<file path="config.mk">
export PLATFORM = asap7
export DESIGN_NAME = cmp_seq
export DESIGN_NICKNAME = d
export VERILOG_FILES = /design/src/rtl/cmp_pkg.sv /design/src/rtl/cmp_chunk.sv /design/src/rtl/cmp_seq.sv
export SDC_FILE = /design/constraint.sdc
export NUM_CORES = 1
export LEC_CHECK = 0
export ABC_AREA = 1
export CAP_MARGIN = 0
export CORE_MARGIN = 1.2
export CORE_UTILIZATION = 51
export CORNER = TC
export DETAILED_ROUTE_END_ITERATION = 6
export DONT_BUFFER_PORTS = 1
export PLACE_DENSITY_LB_ADDON = 0.05
export SLEW_MARGIN = 40
export SYNTH_ARGS = -nofsm -noshare
export SYNTH_HDL_FRONTEND = slang
export SYNTH_HIERARCHICAL = 1
export SYNTH_MINIMUM_KEEP_SIZE = 0
export SYNTH_SLANG_ARGS = --single-unit
</file>
<file path="constraint.sdc">
# times in ps, capacitances in fF
create_clock -name clk -period 425 [get_ports clk]
set_input_delay 21.25 -clock clk [delete_from_list [all_inputs] [get_ports clk]]
set_output_delay 21.25 -clock clk [all_outputs]
set_load 0.5 [all_outputs]
</file>
<file path="src/rtl/cmp_pkg.sv">
// cmp_pkg: shared types for the chunk-serial comparator.
//   state_t  - controller states (IDLE, RUN, DONE)
//   RES_*    - one-hot result encoding, bit order {LT, GT, EQ}.
//              RES_NONE is the all-zero post-reset value.
package cmp_pkg;

  typedef enum logic [1:0] {
    IDLE = 2'd0,
    RUN  = 2'd1,
    DONE = 2'd2
  } state_t;

  localparam logic [2:0] RES_NONE = 3'b000;
  localparam logic [2:0] RES_EQ   = 3'b001;
  localparam logic [2:0] RES_GT   = 3'b010;
  localparam logic [2:0] RES_LT   = 3'b100;

endpackage

</file>
<file path="src/rtl/cmp_chunk.sv">
// cmp_chunk: combinational unsigned magnitude compare of two W-bit slices.
//   a, b : slice inputs
//   eq   : a == b
//   gt   : a >  b (unsigned)
module cmp_chunk #(
  parameter int W = 4
) (
  input  logic [W-1:0] a,
  input  logic [W-1:0] b,
  output logic         eq,
  output logic         gt
);

  assign eq = (a == b);
  assign gt = (a > b);

endmodule

</file>
<file path="src/rtl/cmp_seq.sv">
// cmp_seq: chunk-serial magnitude comparator for LEN-bit operands.
// The sign-extension bits are compared at accept time; if they agree the
// operands are walked CHUNK bits per cycle from the MSB, stopping at the
// first differing slice.
//   clk, rst             - clock, async active-high reset
//   in_valid / in_ready  - operand handshake (accepted only in IDLE)
//   A, B                 - operands
//   A_SIGNED, B_SIGNED   - per-operand two's-complement select
//   out_valid/out_ready  - result handshake (held in DONE until taken)
//   EQ, GT, LT           - one-hot result
//   CNT                  - chunks examined before the decision
module cmp_seq
  import cmp_pkg::*;
#(
  parameter  int LEN    = 16,
  parameter  int CHUNK  = 4,
  localparam int NCHUNK = LEN / CHUNK,
  localparam int CW     = $clog2(NCHUNK + 1),
  localparam int IW     = (NCHUNK > 1) ? $clog2(NCHUNK) : 1
) (
  input  logic           clk,
  input  logic           rst,
  input  logic           in_valid,
  output logic           in_ready,
  input  logic [LEN-1:0] A,
  input  logic [LEN-1:0] B,
  input  logic           A_SIGNED,
  input  logic           B_SIGNED,
  output logic           out_valid,
  input  logic           out_ready,
  output logic           EQ,
  output logic           GT,
  output logic           LT,
  output logic [CW-1:0]  CNT
);

  state_t         state_q, state_d;
  logic [LEN-1:0] a_q, a_d, b_q, b_d;
  logic [IW-1:0]  idx_q, idx_d;
  logic [CW-1:0]  cnt_q, cnt_d;
  logic [2:0]     res_q, res_d;

  // Extension bits: each operand viewed as a (LEN+1)-bit two's-complement value.
  logic ax, bx, ext_eq, ext_gt;
  assign ax = A_SIGNED & A[LEN-1];
  assign bx = B_SIGNED & B[LEN-1];

  cmp_chunk #(.W(1)) u_ext (
    .a  (ax),
    .b  (bx),
    .eq (ext_eq),
    .gt (ext_gt)
  );

  // Current slice selected by a right shift, which stays in range for any idx.
  logic [CHUNK-1:0] a_c, b_c;
  logic             ch_eq, ch_gt;
  assign a_c = CHUNK'(a_q >> (int'(idx_q) * CHUNK));
  assign b_c = CHUNK'(b_q >> (int'(idx_q) * CHUNK));

  cmp_chunk #(.W(CHUNK)) u_chunk (
    .a  (a_c),
    .b  (b_c),
    .eq (ch_eq),
    .gt (ch_gt)
  );

  always_comb begin
    state_d = state_q;
    a_d     = a_q;
    b_d     = b_q;
    idx_d   = idx_q;
    cnt_d   = cnt_q;
    res_d   = res_q;
    case (state_q)
      IDLE: begin
        if (in_valid) begin
          a_d   = A;
          b_d   = B;
          cnt_d = '0;
          if (!ext_eq) begin
            // A set extension bit means that operand is negative, hence smaller.
            res_d   = ext_gt ? RES_LT : RES_GT;
            state_d = DONE;
          end else begin
            idx_d   = IW'(NCHUNK - 1);
            state_d = RUN;
          end
        end
      end
      RUN: begin
        cnt_d = cnt_q + CW'(1);
        if (!ch_eq) begin
          res_d   = ch_gt ? RES_GT : RES_LT;
          state_d = DONE;
        end else if (idx_q == '0) begin
          res_d   = RES_EQ;
          state_d = DONE;
        end else begin
          idx_d = idx_q - IW'(1);
        end
      end
      DONE: begin
        if (out_ready) state_d = IDLE;
      end
      default: state_d = IDLE;
    endcase
  end

  always_ff @(posedge clk or posedge rst) begin
    if (rst) begin
      state_q <= IDLE;
      a_q     <= '0;
      b_q     <= '0;
      idx_q   <= '0;
      cnt_q   <= '0;
      res_q   <= RES_NONE;
    end else begin
      state_q <= state_d;
      a_q     <= a_d;
      b_q     <= b_d;
      idx_q   <= idx_d;
      cnt_q   <= cnt_d;
      res_q   <= res_d;
    end
  end

  assign in_ready  = (state_q == IDLE) & ~rst;
  assign out_valid = (state_q == DONE);
  assign EQ        = res_q[0];
  assign GT        = res_q[1];
  assign LT        = res_q[2];
  assign CNT       = cnt_q;

endmodule

</file>
==> results of run 1 <==
-- stage by stage --
stage / total power [uW] / instance area, um^2 / worst slack, ps
after floorplan: 732 / 38.9 / 29.0
after global placement: 737 / 39.0 / 19.8
after detailed placement: 740 / 39.0 / 16.2
after CTS: 860 / 47.0 / 4.64
after global routing: 902 / 47.2 / 0.242
final: 863 / 47.2 / 16.1
-- cells by family (layout without fill, tap and decap cells) --
group	count (synthesis)	count (layout)
other cells	1	42
flops	42	42
compound gates	84	84
buf+inv	40	141
xor+xnor	7	7
simple gates	82	82
-- cells in the mapped netlist, types with 2 or more instances --
cell type	instances	area share, %
AND2x2	4	0.94
AND3x1	2	0.47
AO21x1	46	11
AO21x2	20	5.5
AOI211x1	2	0.94
AOI21x1	6	1.9
BUFx12f	4	2.8
BUFx3	6	1.4
BUFx6f	2	0.79
DFFASRHQNx1	42	43
INVx1	19	2.2
INVx2	4	0.63
INVx4	2	0.47
NAND2x1	17	4.0
NAND2x2	4	1.6
NAND3x1	3	1.3
NOR2x1	43	10
NOR2x2	2	0.79
NOR3x1	3	1.3
OAI21x1	8	2.5
XNOR2x2	2	0.87
XOR2x1	2	0.94
XOR2x2	2	0.87
-- how the worst max path moves through the flow --
stage / startpoint / end / cells after the start
after floorplan: idx_q[1]$_DFFE_PP0P_ / idx_q[1]$_DFFE_PP0P_ / 14
after global placement: idx_q[0]$_DFFE_PP0P_ / idx_q[1]$_DFFE_PP0P_ / 14
after detailed placement: idx_q[0]$_DFFE_PP0P_ / idx_q[1]$_DFFE_PP0P_ / 14
after CTS: idx_q[0]$_DFFE_PP0P_ / state_q[1]$_DFFE_PP0P_ / 15
after global routing: idx_q[0]$_DFFE_PP0P_ / idx_q[1]$_DFFE_PP0P_ / 15
final: idx_q[0]$_DFFE_PP0P_ / idx_q[1]$_DFFE_PP0P_ / 15
-- flip-flops by register name, indices dropped and copies added, names as in the netlist --
signal   cells
a_q         16
idx_q        2
state_q      2
b_q         16
CNT          3
res_q        3
-- area by class of cell --
type | instances | area share (%)
multi-input cells | 173 | 37.6
flip-flops and latches | 42 | 33.8
repair buffers | 107 | 16.9
tie cells | 42 | 3.90
well taps | 62 | 3.83
inverters | 26 | 2.81
clock buffers | 7 | 1.08
clock inverters | 1 | 0.155
-- power by group --
part	total (uW)	internal, uW	switching [uW]	leakage [uW]
clock network	55.3	17.6	37.7	0.000554
logic	559	273	286	0.0217
registers	249	195	53.9	0.00718
total	863	486	378	0.0295
-- per-layer routing --
| metal | wire, um | track usage [%] | part of all wire (%) |
|---|---|---|---|
| M2 | 261 | 16.6 | 37 |
| M3 | 357 | 15.4 | 50 |
| M4 | 50 | 2.35 | 7.1 |
| M5 | 37 | 3.08 | 5.2 |
| M6 | 0 | 0 | 0 |
| M7 | 0 | 0 | 0 |
-- what timing repair did --
| item | CTS | global route |
|---|---|---|
| setup endpoints to repair | 0 | 2 |
| setup buffers | 0 | 2 |
| hold endpoints to repair | 77 | 0 |
| hold buffers | 101 | 0 |
-- worst max-delay path, cell delays in order, from the launching register on --
cell	delay [ps]
DFFASRHQNx1	65
INVx1	24
BUFx6f	30
AO21x1	25
AO21x1	23
NAND2x1	23
XOR2x1	33
INVx2	12
NAND2x2	15
NOR2x2	16
INVx1	19
NOR3x1	22
AOI21x1	23
BUFx3	29
OAI21x1	16
NAND2x2	14
==> metrics.md, run 1 <==
| Metric | Value |
|---|---|
| Outcome | complete, but fails checks |
| Failing checks | hold timing |
| Max-slew violation count | 0 |
| Routed Antenna Nets | 0 |
| CTS H-tree depth | 2 |
| Xor-xnor portion of the synthesized cell area | 3.15% |
| Number of global-route vias before repair | approximately 2600 |
| Synth Area per Inst | 0.145 um^2 |
| Nets | 435 |
| GRT Overall Usage | roughly 7.6% |
| Main combinational cell family by area after synthesis | simple AND/OR/NAND/NOR gates |
| Setup Skew | 5.12 ps |
| Congestion Overflow GR | 0 |
| Power density cells | 18300 mW/mm^2 |
| CP required | approximately 460 ps |
| Fin crit share | 96.2% |
| Register area | 15.9 um^2 |
| Rel. slew slack | 38.1% |
| Total placed cells including tap cells | 349 |
| Worst skew pair latency | 55 ps |
| Diodes inserted | 0 |
| WL/cell | 1.54 um |
| Max clock buf depth | 2 |
| Synth Register Bits | between 40 and 50 |
| Initial DRT Pass Iterations | 4 |
| Netlist Area Pre-Place | approximately 37 um^2 |
| Async set or reset register ratio after synthesis | between 90% and 100% |
| Crit path arrival time | between 400 and 500 ps |
| Fin util | 66.4% |
| Nature of the critical path startpoint | flip-flop |
| Core Region | 71.0 um^2 |
| Top FF cell, synth | DFFASRHQNx1 |
| IO Pins | 46 |
| First-pass GRT wire length | 1.21 mm |
| TNS Setup | 0 ps |
| Port buffer count | 0 |
| Sequential share of the synthesized area | ~43% |
| Leakage power | about 0.03 uW |
| Complex-gate fraction of the synthesized area | between 20% and 30% |
| Die footprint | 119 um^2 |
| Vias | 2603 |
| Clk pin slew, worst setup/hold paths | approximately 38 ps |
| R2R depth | 15 |
| Initial Util | 52.2% |
| Simple-gate share of the synthesized area | 22.3% |
| Root Buffer | BUFx2 |
| Post-CTS sizing | 0 |
| Total wire length | 707 um |
| FILL cells | 409 |
| Peak VDD IR | 0.00497 V |
| GP Congestion | 0.537 |
| Worst-path fanout max | 15 |
| Share of cells above drive strength 1 | between 40% and 50% |
| Final Non-Filler Cells | 460 |
| Critical path class | flip-flop to flip-flop |
| Worst R2R Start | idx_q[0]$_DFFE_PP0P_ |
| Drt first-iter violations | 85 |
| Commonest non-fill, non-tap cell in the layout | BUFx2 |
| DIE HEIGHT | approximately 11 um |
| YS warnings | 34 |
| CTS Buf Count | 5 |
| Adder-Cell Fraction of Synth Area | 0% |
| TritonCTS Sinks | 42 |
| Largest net degree at the start of global routing | 66 |
| Critical R2R Capture | idx_q[1]$_DFFE_PP0P_ |
| Post-DP HPWL | between 400 and 500 um |
| Multi-input logic area | 17.7 um^2 |
| Vias per Instance | 5.66 |
| Mapped Cells | 256 |
| Nature of the critical path endpoint | flip-flop |
| # setup viols final | 0 |
| RSZ-0062 raised after global routing | no |
| R2R Setup Slk | 16 ps |
| Die Wd | 10.9 um |
| Most frequent cells in the layout | 108 x BUFx2, 46 x AO21x1, 43 x NOR2x1 |
| Row count | 31 |
| Fmax | 2450 MHz |
| Fin. Hold Viols | 3 |
| Worst Max-Slew Pin Slew | roughly 200 ps |
| Post-synth cell types | 34 |
| CTS tree | done |
| Area Growth Syn to Fin | 27.2% |
| Minimum clock period | 409 ps |
| Fin Hold WS | -0.580 ps |
| DRC Markers | 0 |
| Max cap viols | 0 |
| Worst hold path class | input pin to asynchronous set/reset pin |
Power figures use the tool's default switching activity.
==> run 2, diff against run 1 <==
--- a/config.mk
+++ b/config.mk
@@ -5,7 +5,7 @@
 export SDC_FILE = /design/constraint.sdc
 export NUM_CORES = 1
 export LEC_CHECK = 0
-export ABC_AREA = 1
+export ABC_AREA = 0
 export CAP_MARGIN = 0
 export CORE_MARGIN = 1.2
 export CORE_UTILIZATION = 51
==> run 2 against run 1 <==
Largest power group unchanged. Highest routed layer unchanged. Synthesized area shrank 6.7%. The flow now finishes without violations. Clock skew grew 0.64 ps. Non-clock buffer count rose by 2. Clock power is 5.6% higher. First-iteration DRC count fell by 28%.
==> metrics.md, run 2 <==
| Metric | Value |
|---|---|
| Synth Register Bits | 42 |
| Commonest non-fill, non-tap cell in the layout | BUFx2 |
| Nets | between 400 and 500 |
| Worst hold path class | input pin to asynchronous set/reset pin |
| R2R depth | 11 |
| Max cap viols | 0 |
| Leakage power | 0.0309 uW |
| Most frequent cells after synthesis | 44 x NAND2x1, 42 x DFFASRHQNx1, 37 x OA21x2 |
| Clock share of power | between 7 and 8% |
| Clk pin slew, worst setup/hold paths | 39 ps |
| Routed Antenna Nets | 0 |
| Fin crit share | 91.4% |
| Crit path arrival time | 428 ps |
| Top cells by area, synth | DFFASRHQNx1 46%, NAND2x1 11%, OA21x2 11% |
| Initial Util | 54.2% |
| Switch share | 36.7% |
| Most frequent cells in the layout | 107 x BUFx2, 44 x NAND2x1, 42 x DFFASRHQNx1, 42 x TIEHIx1, 37 x OA21x2 |
| TNS Setup | 0 ps |
| Mapped Cells | 244 |
| Slowest cell delay on critical path | 67 ps |
| Async set or reset register ratio after synthesis | 100% |
| Nature of the critical path startpoint | flip-flop |
| CTS Buf Count | 5 |
| YS warnings | 34 |
| Total wire length | 672 um |
| Final Worst Setup Slack | 36.6 ps |
| CTS H-tree depth | 2 |
| GRT Overall Usage | 7.65% |
| Vias | 2643 |
| TritonCTS Sinks | between 40 and 50 |
| R2R Setup Slk | 37 ps |
| Top Registers | a_q x16, b_q x16 |
| Slowest CP cell | DFFASRHQNx1 |
| DR WL M3 | 332 um |
| Share of cells above drive strength 1 | 49.4% |
| Int Pwr | 471 uW |
| Post-DP Area | ~37 um^2 |
| CP required | 464 ps |
| IO Pins | 46 |
| Outcome | finished, final reports clean |
| Worst skew pair latency | 55 ps |
| Dpl ws | ~46 ps |
| Die footprint | 113 um^2 |
| Max-slew violation count | 0 |
| Drt first-iter violations | 61 |
| Post-synth cell types | 28 |
| Number of global-route vias before repair | about 2500 |
| Largest net degree at the start of global routing | between 40 and 50 |
| Rel. slew slack | 58.4% |
| Fin. Hold Viols | 0 |
| Peak VDD IR | 0.00399 V |
| # setup viols final | 0 |
| Area leader, netlist | DFFASRHQNx1 |
| Pwr Total | 744 uW |
| Wl on M2 | 242 um |
| GP Congestion | 0.563 |
| Worst Max-Slew Pin Slew | 133 ps |
| Fmax | roughly 2600 MHz |
| Post-CTS Setup Bufs | 0 |
| Port buffer count | 0 |
| Minimum clock period | 388 ps |
| FILL cells | 327 |
| Sw Pwr | 273 uW |
| RSZ-0062 raised after global routing | no |
| Worst R2R Start | idx_q[1]$_DFFE_PP0P_ |
| Nature of the critical path endpoint | flip-flop |
| Root Buffer | BUFx2 |
| CP Cell Sequence | BUFx3 > NAND2x1 > OA211x2 > AO21x1 > XNOR2x2 > AND2x2 > AND3x1 > INVx1 > OA31x2 > NAND2x1 > AO21x1 |
| Diodes inserted | 0 |
| Max clock buf depth | 2 |
| Netlist Area Pre-Place | around 35 um^2 |
| Power density cells | 16400 mW/mm^2 |
| First-pass GRT wire length | 1.12 mm |
| Critical R2R Capture | res_q[0]$_DFFE_PP0P_ |
| WL/cell | 1.51 um |
| Top-count cell post-synth | NAND2x1 |
| CTS tree | done |
| Congestion Overflow GR | 0 |
| Initial DRT Pass Iterations | 4 |
| Yosys top cell area share | 46.0% |
| Core Region | ~64 um^2 |
| Area Growth Syn to Fin | 31.1% |
| Sequential share of the synthesized area | 46.0% |
| Combinational share of power | about three fifths |
| Flop pwr share | 32.4% |
| Post-DP HPWL | 444 um |
| Critical path class | flip-flop to flip-flop |
| Row count | 29 |
| Die Wd | 10.6 um |
| DIE HEIGHT | ~11 um |
| Vias per Instance | 5.94 |
| Worst-path fanout max | 17 |
| DRC Markers | 0 |
| Top FF cell, synth | DFFASRHQNx1 |
| M4 routed WL | 56 um |
| Setup Skew | 5.77 ps |
| Final instance area | around 45 um^2 |
| Synth Area per Inst | 0.142 um^2 |
-- run 2: changes by cell type after synthesis, sizes merged, moves of 8 or more --
cell   delta
OR2       +8
OA211    +10
AO21     -51
OA21     +36
NOR2     -45
NAND2    +23
-- run 2: area by class of cell --
class	count	area, um^2	area share (%)
clock buffer	6	0.539	1.19
clock inverter	1	0.0729	0.161
inverter	29	1.34	2.96
multi-input combinational	158	15.9	35.0
sequential	42	15.9	35.1
tap	58	1.69	3.73
tie	42	1.84	4.05
timing repair buffer	109	8.05	17.8
-- run 2: worst max-delay path by stage --
| stage | from | endpoint | slack, ps | cells past startpoint |
|---|---|---|---|---|
| 6_report | idx_q[1]$_DFFE_PP0P_ | res_q[0]$_DFFE_PP0P_ | 37 | 11 |
| 5_1_grt | idx_q[1]$_DFFE_PP0P_ | res_q[0]$_DFFE_PP0P_ | 22 | 11 |
| 4_1_cts | idx_q[1]$_DFFE_PP0P_ | res_q[0]$_DFFE_PP0P_ | 38 | 11 |
| 3_5_place_dp | idx_q[1]$_DFFE_PP0P_ | res_q[0]$_DFFE_PP0P_ | 46 | 11 |
| 3_3_place_gp | idx_q[1]$_DFFE_PP0P_ | res_q[0]$_DFFE_PP0P_ | 52 | 11 |
| 2_1_floorplan | idx_q[1]$_DFFE_PP0P_ | res_q[0]$_DFFE_PP0P_ | 32 | 12 |
-- run 2: critical path: cells and delay by family, from the launching register on --
family / cells / cell delay, ps
AND/OR/NAND/NOR: 4 / 93
flip-flops: 1 / 67
AO/OA/AOI/OAI: 4 / 119
XOR/XNOR: 1 / 31
buffers and inverters: 2 / 61
-- run 2: routing by layer --
layer	vias to the layer above	GRT usage [%]	share of wire, %
M7	-	0	0
M2	1429	16.4	36
M5	0	3.49	6.1
M3	138	15.3	49
M6	0	0	0
M4	33	2.33	8.3
M1	1043	-	-
-- run 2: metrics by stage --
stage,hold WS [ps],utilization (%),std cells
CTS,-1.23,70.9,444
global placement,32.0,58.4,336
finish,3.56,71.0,445
detailed placement,32.1,58.4,336
floorplan,31.9,-,285
global route,3.18,71.0,445
-- run 2: repair_timing --
item,CTS,global route
resized for setup,0,0
hold buffers,101,1
hold endpoints to repair,77,1
setup endpoints to repair,0,0
-- run 2: cell families (layout without fill, tap and decap cells) --
| logic type | count (synthesis) | after routing | synth area share (%) |
|---|---|---|---|
| compound gates | 77 | 77 | 23.8 |
| xor+xnor | 5 | 5 | 2.36 |
| buf+inv | 43 | 145 | 7.93 |
| flops | 42 | 42 | 46.0 |
| other cells | 1 | 42 | 0.126 |
| simple gates | 76 | 76 | 19.7 |
-- run 2: power groups by stage --
stage               combinational, uW  clock, uW  sequential [uW]
floorplan                         364          0              239
global route                      468       62.5              245
finish                            444       58.4              241
global placement                  373          0              246
detailed placement                378          0              245
CTS                               441       60.0              241
==> run 3, diff against run 2 <==
--- a/config.mk
+++ b/config.mk
@@ -12,10 +12,8 @@
 export CORNER = TC
 export DETAILED_ROUTE_END_ITERATION = 6
 export DONT_BUFFER_PORTS = 1
-export PLACE_DENSITY_LB_ADDON = 0.05
+export PLACE_DENSITY = 0.69
 export SLEW_MARGIN = 40
 export SYNTH_ARGS = -nofsm -noshare
 export SYNTH_HDL_FRONTEND = slang
-export SYNTH_HIERARCHICAL = 1
-export SYNTH_MINIMUM_KEEP_SIZE = 0
 export SYNTH_SLANG_ARGS = --single-unit
==> run 3 against run 2 <==
Total power fell by 14%. Final cell count is 5.4% lower. Clock skew grew 0.81 ps. Synthesized area down 3.6%. Sequential share of layout area is 0.82 points higher. Global-route usage decreased by 0.36 points. Combinational power shrank 25%. Clock power grew 18%. Critical path type unchanged. Critical endpoint is now res_q[1]$_DFFE_PP0P_. Largest power group unchanged.
==> metrics.md, run 3 <==
| Metric | Value |
|---|---|
| Outcome | finished, final reports clean |
| Max-slew violation count | 0 |
| Clk pin slew, worst setup/hold paths | approximately 39 ps |
| Top Registers | a_q x16, b_q x16 |
| Worst hold path class | input pin to flip-flop |
| IO Pins | 46 |
| CP required | around 460 ps |
| Peak VDD IR | 0.00303 V |
| Setup Skew | between 6 and 7 ps |
| Rel. slew slack | 46.7% |
| CTS Buf Count | 5 |
| GRT Overall Usage | 7.29% |
| TNS Setup | 0 ps |
| DIE HEIGHT | 10.5 um |
| Buf/Inv on CP | 2 |
| CTS H-tree depth | 2 |
| Congestion Overflow GR | 0 |
| Yosys top cell area share | 47.8% |
| Final instance area | 44.3 um^2 |
| CTS tree | done |
| Most frequent CP cell | AO211x2 |
| Mapped Cells | 225 |
| Fmax | 2590 MHz |
| Most frequent cells in the layout | 100 x BUFx2, 42 x DFFASRHQNx1, 42 x TIEHIx1 |
| Diodes inserted | 0 |
| Max cap viols | 0 |
| Area Growth Syn to Fin | 32.9% |
| Pwr Total | 640 uW |
| WL/cell | about 1.5 um |
| DRC Markers | 0 |
| Total wire length | 633 um |
| Post-CTS Setup Bufs | 0 |
| First-pass GRT wire length | 1.05 mm |
| Worst-path fanout max | 23 |
| Top delay family on crit path | compound AO/OA/AOI/OAI gates |
| Critical path class | flip-flop to flip-flop |
| Initial DRT Pass Iterations | 3 |
| Die Wd | about 10 um |
| Crit path arrival time | 424 ps |
| Root Buffer | BUFx2 |
| Post-synth cell types | 29 |
| Top FF cell, synth | DFFASRHQNx1 |
| Row count | 29 |
| Drt first-iter violations | 50 |
| Worst Max-Slew Pin Slew | 170 ps |
| Initial Util | 53.3% |
| Synth Register Bits | 42 |
| Slowest CP cell | DFFASRHQNx1 |
| Vias | 2436 |
| Nature of the critical path startpoint | flip-flop |
| Routed Antenna Nets | 0 |
| Port buffer count | 0 |
| YS warnings | 1 |
| Most frequent cells after synthesis | 42 x DFFASRHQNx1, 36 x NAND2x1, 33 x OA21x2 |
| Netlist Area Pre-Place | 33.3 um^2 |
| Share of cells above drive strength 1 | 51.2% |
| Synth Area per Inst | 0.148 um^2 |
| Leakage power | roughly 0.032 uW |
| # setup viols final | 0 |
| Die footprint | 110 um^2 |
| Nature of the critical path endpoint | flip-flop |
| TritonCTS Sinks | 42 |
| Fin crit share | between 90 and 100% |
| Core Region | 62.6 um^2 |
| Post-DP HPWL | about 400 um |
| CP Cell Sequence | BUFx6f > INVx1 > AO211x2 > OA211x2 > AO211x2 > OR5x1 > OAI21x1 > AO22x2 |
| Top-count cell post-synth | DFFASRHQNx1 |
| RSZ-0062 raised after global routing | no |
| Area leader, netlist | DFFASRHQNx1 |
| Slowest cell delay on critical path | 70 ps |
| Nets | 400 |
| Largest net degree at the start of global routing | 56 |
| Post-CTS sizing | 0 |
| Vias per Instance | just under 6 |
| Number of global-route vias before repair | roughly 2400 |
| Async set or reset register ratio after synthesis | 100% |
| Worst skew pair latency | 56 ps |
| Top cells by area, synth | DFFASRHQNx1 48%, OA21x2 10%, NAND2x1 9.4% |
| Post-DP Area | 36.1 um^2 |
| Commonest non-fill, non-tap cell in the layout | BUFx2 |
| GP Congestion | 0.557 |
| Minimum clock period | 386 ps |
| Power density cells | 14400 mW/mm^2 |
| Max clock buf depth | 2 |
| Sequential share of the synthesized area | between 40% and 50% |
| Fin. Hold Viols | 0 |
## run 3: cell types whose count changed in the layout (fill, tap and decap cells not counted), sizes merged, moves of 6 or more
cell / delta
NOR2: +6
AO21: -10
NAND2: -8
BUF: -7
## run 3: repair_timing
item / 4_1_cts / 5_1_grt
hold endpoints to repair: 76 / 35
hold buffers: 91 / 4
setup endpoints to repair: 0 / 0
## run 3: area by class of cell
type	instances	area, um^2
multi-input cells	145	15.1
fillers	328	18.3
inverters	25	1.11
repair buffers	101	7.80
clock buffers	7	0.744
clock inverters	1	0.0875
well taps	58	1.69
flip-flops and latches	42	15.9
tie cells	42	1.84
## run 3: worst reg2reg max path: cells and delay by family, from the launching register on
kind	cells	stage delay [ps]
DFF	1	70
and+or+nand+nor	1	66
AOI/OAI and AO/OA	5	169
buffers and inverters	2	65
## run 3: kinds of logic after synthesis
logic type | share of synthesized area, %
simple gates | 19.6
xor+xnor | 1.44
other cells | 0.131
compound gates | 23.5
buf+inv | 6.78
fa+ha+maj | 0.787
flops | 47.8
## run 3: power by group
part | switching, uW | internal, uW
clock | 37.9 | 30.8
combinational | 144 | 189
sequential | 40.3 | 198
## run 3: metal layers
| layer | up-vias | wire length (um) | GRT usage [%] |
|---|---|---|---|
| M4 | 28 | 49 | 2.78 |
| M1 | 974 | - | - |
| M6 | 0 | 0 | 0 |
| M3 | 120 | 308 | 14.1 |
| M7 | - | 0 | 0 |
| M2 | 1314 | 243 | 16.1 |
| M5 | 0 | 32 | 2.88 |
## run 3: per-stage QoR
step	std cells	setup slack (ps)	hold slack [ps]	util, %
after global routing	421	27.7	0.823	70.8
after floorplan	266	72.8	30.0	-
after global placement	316	54.0	32.0	57.6
after CTS	415	40.8	1.37	69.6
final	421	39.0	4.78	70.8
after detailed placement	316	49.4	31.1	57.6
## run 3: worst paths after layout
path / startpoint / endpoint / slack, ps / depth (start not counted)
worst max-delay path: idx_q[1]$_DFFE_PP0P_ / res_q[1]$_DFFE_PP0P_ / 39 / 8
worst min-delay path: B[15] / state_q[0]$_DFFE_PP0P_ / 5 / 3
worst max register to register: idx_q[1]$_DFFE_PP0P_ / res_q[1]$_DFFE_PP0P_ / 39 / 8
worst min register to register: res_q[2]$_DFFE_PP0P_ / res_q[2]$_DFFE_PP0P_ / 56 / 1
max in group asynchronous: rst / a_q[14]$_DFFE_PP0P_ / 379 / 5
min in group asynchronous: rst / b_q[3]$_DFFE_PP0P_ / 16 / 5
